==> src/rtl/hsid_min_dist_sel.sv <==
// hsid_min_dist_sel
//
// Minimum-distance selector for one pixel search. It consumes the final
// accumulated distance for each library reference and keeps the smallest
// distance and the index of its reference. When every expected reference has
// been seen, it reports the result with a one-cycle done pulse.
//
// Optional feature macro: HSID_MAX_DIST_EN. When defined, the block also
// tracks the largest final distance and reports it on max_value / max_ref.
//
// Ports
//   clk, rst        clock, synchronous active-high reset
//   start           one-cycle pulse that begins (or restarts) a search
//   library_size    number of references expected, sampled on start
//   acc_valid       distance beat valid
//   acc_value       accumulated distance (unsigned)
//   acc_last        beat carries the final distance of acc_ref
//   acc_ref         reference index of the beat
//   busy            search in progress
//   done            one-cycle pulse; results are valid in this cycle
//   min_value       smallest final distance (all ones when nothing was seen)
//   min_ref         reference index of min_value
//   error           sticky protocol error, cleared by start
//   max_value/ref   largest final distance and its index (HSID_MAX_DIST_EN)
module hsid_min_dist_sel #(
    parameter int DATA_WIDTH_ACC = 48,
    parameter int HSI_LIBRARY_SIZE = 4095,
    localparam int HSI_LIBRARY_SIZE_ADDR = $clog2(HSI_LIBRARY_SIZE)
) (
    input  logic                             clk,
    input  logic                             rst,
    input  logic                             start,
    input  logic [HSI_LIBRARY_SIZE_ADDR-1:0] library_size,
    input  logic                             acc_valid,
    input  logic [DATA_WIDTH_ACC-1:0]        acc_value,
    input  logic                             acc_last,
    input  logic [HSI_LIBRARY_SIZE_ADDR-1:0] acc_ref,
    output logic                             busy,
    output logic                             done,
    output logic [DATA_WIDTH_ACC-1:0]        min_value,
    output logic [HSI_LIBRARY_SIZE_ADDR-1:0] min_ref,
    output logic                             error
`ifdef HSID_MAX_DIST_EN
    ,
    output logic [DATA_WIDTH_ACC-1:0]        max_value,
    output logic [HSI_LIBRARY_SIZE_ADDR-1:0] max_ref
`endif
);

    // One extra counter bit so a full-size library never wraps the count.
    localparam int CNT_W = HSI_LIBRARY_SIZE_ADDR + 1;

    typedef enum logic [1:0] {
        IDLE = 2'd0,
        RUN  = 2'd1,
        DONE = 2'd2
    } state_t;

    state_t                           state;
    logic [HSI_LIBRARY_SIZE_ADDR-1:0] lib_size;
    logic [CNT_W-1:0]                 ref_cnt;
    logic [CNT_W-1:0]                 cnt_inc;
    logic                             last_beat;
    logic                             ref_in_range;
    logic                             final_ref;

    // Only final distances take part in the search; partial sums are ignored.
    assign last_beat    = acc_valid & acc_last;
    assign ref_in_range = acc_ref < lib_size;
    assign cnt_inc      = ref_cnt + CNT_W'(1);
    assign final_ref    = cnt_inc == {1'b0, lib_size};

    always_ff @(posedge clk) begin
        if (rst) begin
            state     <= IDLE;
            busy      <= 1'b0;
            done      <= 1'b0;
            lib_size  <= '0;
            ref_cnt   <= '0;
            min_value <= '1;
            min_ref   <= '0;
            error     <= 1'b0;
`ifdef HSID_MAX_DIST_EN
            max_value <= '0;
            max_ref   <= '0;
`endif
        end else begin
            done <= 1'b0;
            if (start) begin
                // Start wins over any beat in the same cycle, in every state;
                // an aborted search simply reinitialises without a done pulse.
                lib_size  <= library_size;
                ref_cnt   <= '0;
                min_value <= '1;
                min_ref   <= '0;
                error     <= 1'b0;
`ifdef HSID_MAX_DIST_EN
                max_value <= '0;
                max_ref   <= '0;
`endif
                if (library_size == '0) begin
                    state <= DONE;
                    done  <= 1'b1;
                    busy  <= 1'b0;
                end else begin
                    state <= RUN;
                    busy  <= 1'b1;
                end
            end else begin
                case (state)
                    RUN: begin
                        if (last_beat) begin
                            if (ref_in_range) begin
                                // Strict compare: ties keep the earlier winner.
                                if (acc_value < min_value) begin
                                    min_value <= acc_value;
                                    min_ref   <= acc_ref;
                                end
`ifdef HSID_MAX_DIST_EN
                                if (acc_value > max_value) begin
                                    max_value <= acc_value;
                                    max_ref   <= acc_ref;
                                end
`endif
                                ref_cnt <= cnt_inc;
                                if (final_ref) begin
                                    state <= DONE;
                                    done  <= 1'b1;
                                    busy  <= 1'b0;
                                end
                            end else begin
                                error <= 1'b1;
                            end
                        end
                    end
                    DONE: begin
                        state <= IDLE;
                        if (last_beat) error <= 1'b1;
                    end
                    default: begin
                        state <= IDLE;
                        if (last_beat) error <= 1'b1;
                    end
                endcase
            end
        end
    end

endmodule

==> config.mk <==
export PLATFORM = ihp-sg13g2
export DESIGN_NAME = hsid_min_dist_sel
export DESIGN_NICKNAME = d
export VERILOG_FILES = /design/src/rtl/hsid_min_dist_sel.sv
export SDC_FILE = /design/constraint.sdc
export NUM_CORES = 1
export LEC_CHECK = 0
export ABC_AREA = 0
export BUFFER_PORTS_ARGS = -buffer_cell sg13g2_buf_2
export CORE_MARGIN = 17
export CORE_UTILIZATION = 40
export CTS_BUF_LIST = sg13g2_buf_8
export DETAILED_ROUTE_END_ITERATION = 8
export HOLD_SLACK_MARGIN = 0.05
export PLACE_DENSITY = 0.58
export SLEW_MARGIN = 20
export SYNTH_ARGS = -nofsm -noshare
export SYNTH_HDL_FRONTEND = slang
export SYNTH_SLANG_ARGS = --single-unit
==> constraint.sdc <==
create_clock -name clk -period 2.29 [get_ports clk]
set_input_delay 0.3435 -clock clk [delete_from_list [all_inputs] [get_ports clk]]
set_output_delay 0.3435 -clock clk [all_outputs]
set_load 0.02 [all_outputs]
Word level (Yosys, flattened, before mapping). Cells that the tools add are included.

Reductions and logical operators: 11. $lt $le $gt $ge: 2. Multiplexer cells: 22. Eq/ne operators: 6. Add/sub/neg operators: 1. Bitwise gates (word level): 1.

Operators with widths (number): 48-bit less-than comparator (1); 1-bit two-way mux (16); 13-bit by 1-bit adder with 13-bit output (second input constant) (1); 13-bit by 12-bit == test with 1-bit output (1); 12-bit zero test (1); 12-bit less-than comparator (1); 2-bit two-way mux (6); 3-bit != test (second input constant) (3); 4-bit AND reduction (2); 2-bit nonzero test (4); 3-bit AND reduction (2); 2-bit by 1-bit == test with 1-bit output (second input constant) (1); 2-bit != test (second input constant) (1); 2-bit AND reduction (1); 2-bit OR reduction (1); 1-bit AND (1).

Bits in registers: 90. Logic and storage cells: 51. Bits of input ports: 77. Output and inout port bits: 63.

Depth between registers and ports, before layout.
Depth after elaboration: 7. Gate-level depth with buffers: 12. Depth with buffers taken out: 8.

Least setup slack after synthesis. OpenSTA, ideal clock, no wires.

Kind: in2reg. Start point: in acc_ref[5]. End point: reg min_value[39]. Setup time: 0.131 ns. Buffers on the path: 3. Slack: 0.604 ns. Required time: 2.159 ns. Stages on the path: 11. Data arrival time: 1.555 ns. Cell sequence: nor2b_1 a221oi_1 and2_1 a221oi_1 or4_1 buf_2 or4_1 buf_2 buf_4 o21ai_1 nand3_1.

Cells in the longest elaborated chain, start to end: 2.

RTL lines: start, declared (RTL line 37) `input logic [HSI_LIBRARY_SIZE_ADDR-1:0] acc_ref,`; 12-bit less-than comparator (RTL line 69) `assign ref_in_range = acc_ref < lib_size;`; 4-bit AND reduction (no source line); end signal, assigned (RTL line 116) `min_value <= acc_value;`; end, declared (RTL line 40) `output logic [DATA_WIDTH_ACC-1:0] min_value,`.

Every way passes these cells. A chain may end at the register's enable or synchronous reset.

Worst setup path in the final report.
Start point: reg lib_size[6]. End point: reg min_value[20].

Cells in the longest elaborated chain, start to end: 2.

RTL lines: start, declared (RTL line 60) `logic [HSI_LIBRARY_SIZE_ADDR-1:0] lib_size;`; start signal, assigned (RTL line 92) `lib_size <= library_size;`; 12-bit less-than comparator (RTL line 69); 4-bit AND reduction (no source line).

Every way passes these cells.

==> summary.md <==
| Metric | Value |
|---|---|
| Run status | finished with violations |
| Violations in the final reports | max-fanout violations |
| Metal4 Wirelength | 661 µm |
| Final non-filler cell total | 982 |
| Later-pin clock latency in the skew report | 0.23 ns |
| HPWL Detailed | 20.2 mm |
| Total via count after detailed routing | 5753 |
| Worst slew pin tran | 0.426 ns |
| Initial core utilization | 40.8% |
| Switching share of total power | 17.2% |
| Biggest fanout along the worst timing path | 8 |
| Fin Clk Skew | 0.00364 ns |
| H-tree levels | 4 |
| Routed Metal3 length | 10.9 mm |
| Die outline height | 195 µm |
| Sum of routed wire length over all layers | 24.8 mm |
| Worst hold path class | input pin to flip-flop |
| Count of nets left with antenna violations after detail routing | 0 |
| Kind of launch point of the worst setup path | flip-flop |
| Routed length on Metal2 | 13.2 mm |
| Critical Path Sink Type | flip-flop |
| Wire length of the first global-routing pass | 38.2 mm |
| Peak supply drop | 0.00244 V |
| Library cell with the largest summed area after synthesis | sg13g2_dfrbpq_1 |
| Max-fanout violation count | 1 |
| Share of the clock period used by the worst path after layout | 91.2% |
| Filler cells | 1558 |
| Worst reg2reg path depth | 10 |
| Die ar. | 38200 µm² |
| X dimension of the die | 195 µm |
| Main combinational cell family by area after synthesis | simple AND/OR/NAND/NOR gates |
| Global router's overall resource usage | 8.54% |
| Timing-limited maximum frequency | 0.479 GHz |
| Portion of synthesized cell area occupied by the leading cell type | 42.3% |
| Per-cell via count in the routed design | 5.86 |
| Post-route minimum period | 2.09 ns |
| I/O pin total | 140 |
| Design internal power | 2680 µW |
| Number of unique standard cell types used by synthesis | 34 |
| Worst hold slack across all endpoints | 0.293 ns |
| Maximum root-to-sink buffer count | 2 |
| Clock input transition at the sequential cells of the worst setup and hold paths | 0.03 ns |
| Portion of the post-synthesis area used by sequential elements | 42.3% |
| Post-synthesis instance area | 10400 µm² |
| Slew Viols, Final | 0 |
| Relative max-transition margin | 83.0% |
| Clock network fraction of total power | 29.4% |
| Grt ovf | 0 |
| Leakage power | 0.845 µW |
| Number of buffers created by CTS | 17 |
| Required time at the worst-slack endpoint | 2.40 ns |
| Antenna diode count | 0 |
| Wire length per cell | 25.2 µm |
| Top cells by area, synth | sg13g2_dfrbpq_1, sg13g2_nand3_1, sg13g2_o21ai_1 |
| Max Cap Viol | 0 |
| Maximum number of pins on one net before global-route repair | 17 |
| Number of instances in the placed design | 959 |
| Fraction of synthesized cell area in xor and xnor cells | 6.27% |
| Number of instances in the synthesized netlist | 719 |
| Via count of the first global-routing pass | 5805 |
| Switching power summed over all nets | 559 µW |
| Startpoint of the most critical register-to-register path | lib_size[6]$_SDFFE_PP0P_ |
| Multi-input logic area | 5340 µm² |
| Reg area | 4410 µm² |
| Port buffer count | 139 |
| RSZ-0062 raised after global routing | no |
| Cts-stage hold buffer count | 0 |
| Global placer's final weighted congestion | 0.551 |
| Yosys warnings | 1 |
| Antenna violations before repair | 0 |
| Core outline area | 25500 µm² |
| Number of clock sinks | 90 |
| Share of power burned in combinational logic | 7.5% |
| Worst endpoint data arrival time | 2.20 ns |
| DR iter-0 viols | 241 |
| Setup total negative slack | 0 ns |
| Rows | 42 |
| Compound-Gate Fraction of Synth Area | 14.1% |
| Synth-to-layout area growth | 22.7% |
| Post-synthesis share of cell area spent on and, or, nand and nor gates | 30.4% |
| Critical path origin | lib_size[6]$_SDFFE_PP0P_ |
| Most common cell in the synthesized netlist | sg13g2_nand3_1 |
| Mux cell area share after synthesis | 0.522% |
| Flip-flop and latch count after synthesis | 90 |
| Top cells by count, synth | sg13g2_nand3_1, sg13g2_dfrbpq_1, sg13g2_o21ai_1 |
| Final Hold Vio Count | 0 |
| Final number of setup-violating endpoints | 0 |
| Category of the critical setup timing path | flip-flop to flip-flop |
| Setup crit end | min_value[20]$_SDFFE_PP1P_ |
| Crit Reg-Reg Endpoint | min_value[20]$_SDFFE_PP1P_ |
| Fraction of layout cells with a size suffix above 1 | 17.7% |
| Flip-flop cell with the highest count after synthesis | sg13g2_dfrbpq_1 |
| First-pass detailed-route iteration total | 4 |
| Tap cell count | 0 |
| Count of nets after finishing | 1055 |
| Cell Pwr Density | 254 nW/µm² |
| Mean Syn Cell Area | 14.5 µm² |
| Total setup buffers inserted after CTS | 0 |
| TritonCTS clock tree | built |
| Fin util | 50.1% |
| CTS root buffer | sg13g2_buf_8 |
| R2R Setup Slk | 0.20 ns |
| Drc violations | 0 |
| Proportion of power drawn by flip-flops and latches | 63.1% |
| Count of cells resized by post-cts repair | 0 |
==> metal layers <==
| layer | vias up | share of wire, % | track usage (%) |
|---|---|---|---|
| Metal1 | 3004 | - | - |
| Metal2 | 2622 | 53 | 21.7 |
| Metal4 | 0 | 2.7 | 0.174 |
| Metal3 | 127 | 44 | 13.3 |
| Metal5 | - | 0 | 0 |
==> critical path, stage by stage, from the launching register on <==
cell             delay (ns)
sg13g2_dfrbpq_1        0.28
sg13g2_inv_1           0.06
sg13g2_a22oi_1         0.11
sg13g2_and2_1          0.11
sg13g2_a221oi_1        0.17
sg13g2_or4_1           0.35
sg13g2_nor4_2          0.25
sg13g2_buf_1           0.22
sg13g2_buf_1           0.22
sg13g2_nand3_1         0.14
sg13g2_nand3_1         0.06
==> layout by cell type, fill, tap and decap left out, drive strengths merged <==
master,instances
buf,218
and2,7
nand2b,46
nor2,27
nand2,42
nand3b,2
a21oi,36
dfrbpq,90
nand3,115
and3,1
o21ai,90
nor3,14
xnor2,25
xor2,20
or2,5
inv,42
nor2b,45
or4,5
a221oi,12
tiehi,90
mux2,3
a22oi,8
nor4,20
nand4,12
a21o,5
and4,2
==> stage by stage <==
step / power (µW) / worst slack [ns] / instance area [µm²]
after CTS: 3270 / 0.168 / 12800
after global placement: 2300 / 0.0515 / 12300
final: 3240 / 0.201 / 12800
after floorplan: 2200 / 0.604 / 11100
after detailed placement: 2300 / 0.0246 / 12300
after global routing: 3360 / 0.0239 / 12800
==> cell families (layout without fill, tap and decap cells) <==
logic type | after synthesis | after routing
other | 1 | 90
multiplexers | 3 | 3
flip-flops | 90 | 90
buffers and inverters | 86 | 260
AND/OR/NAND/NOR | 343 | 343
AO/OA/AOI/OAI | 151 | 151
XOR/XNOR | 45 | 45
==> power by group through the flow <==
| stage | clock network, µW | logic [µW] | registers (µW) |
|---|---|---|---|
| 2_1_floorplan | 0 | 136 | 2060 |
| 3_3_place_gp | 0 | 233 | 2060 |
| 3_5_place_dp | 0 | 239 | 2060 |
| 4_1_cts | 983 | 240 | 2050 |
| 5_1_grt | 1040 | 269 | 2050 |
| 6_report | 954 | 243 | 2050 |
==> state kept, by name, summed over array words and instances, names as in the netlist <==
| signal | flops |
|---|---|
| busy | 1 |
| done | 1 |
| error | 1 |
| lib_size | 12 |
| min_ref | 12 |
| min_value | 48 |
| ref_cnt | 13 |
| state | 2 |
==> final cells by class <==
type	instances	area share [%]
Sequential cell	90	34.5
Tie cell	90	5.11
Multi-Input combinational cell	542	41.8
Inverter	36	1.53
Timing Repair Buffer	201	13.7
Clock inverter	6	0.256
Clock buffer	17	3.14
==> worst min-delay path by stage <==
stage,slack [ns],depth (start not counted),end,from
finish,0.29,3,lib_size[8]$_SDFFE_PP0P_,library_size[8]
global route,0.27,3,lib_size[10]$_SDFFE_PP0P_,library_size[10]
CTS,0.27,3,lib_size[8]$_SDFFE_PP0P_,library_size[8]
detailed placement,0.30,2,min_ref[8]$_SDFFE_PP0P_,min_ref[8]$_SDFFE_PP0P_
global placement,0.30,2,min_ref[3]$_SDFFE_PP0P_,min_ref[3]$_SDFFE_PP0P_
floorplan,0.29,2,ref_cnt[12]$_SDFFE_PP0P_,ref_cnt[12]$_SDFFE_PP0P_
(Power assumes the default switching activity.)
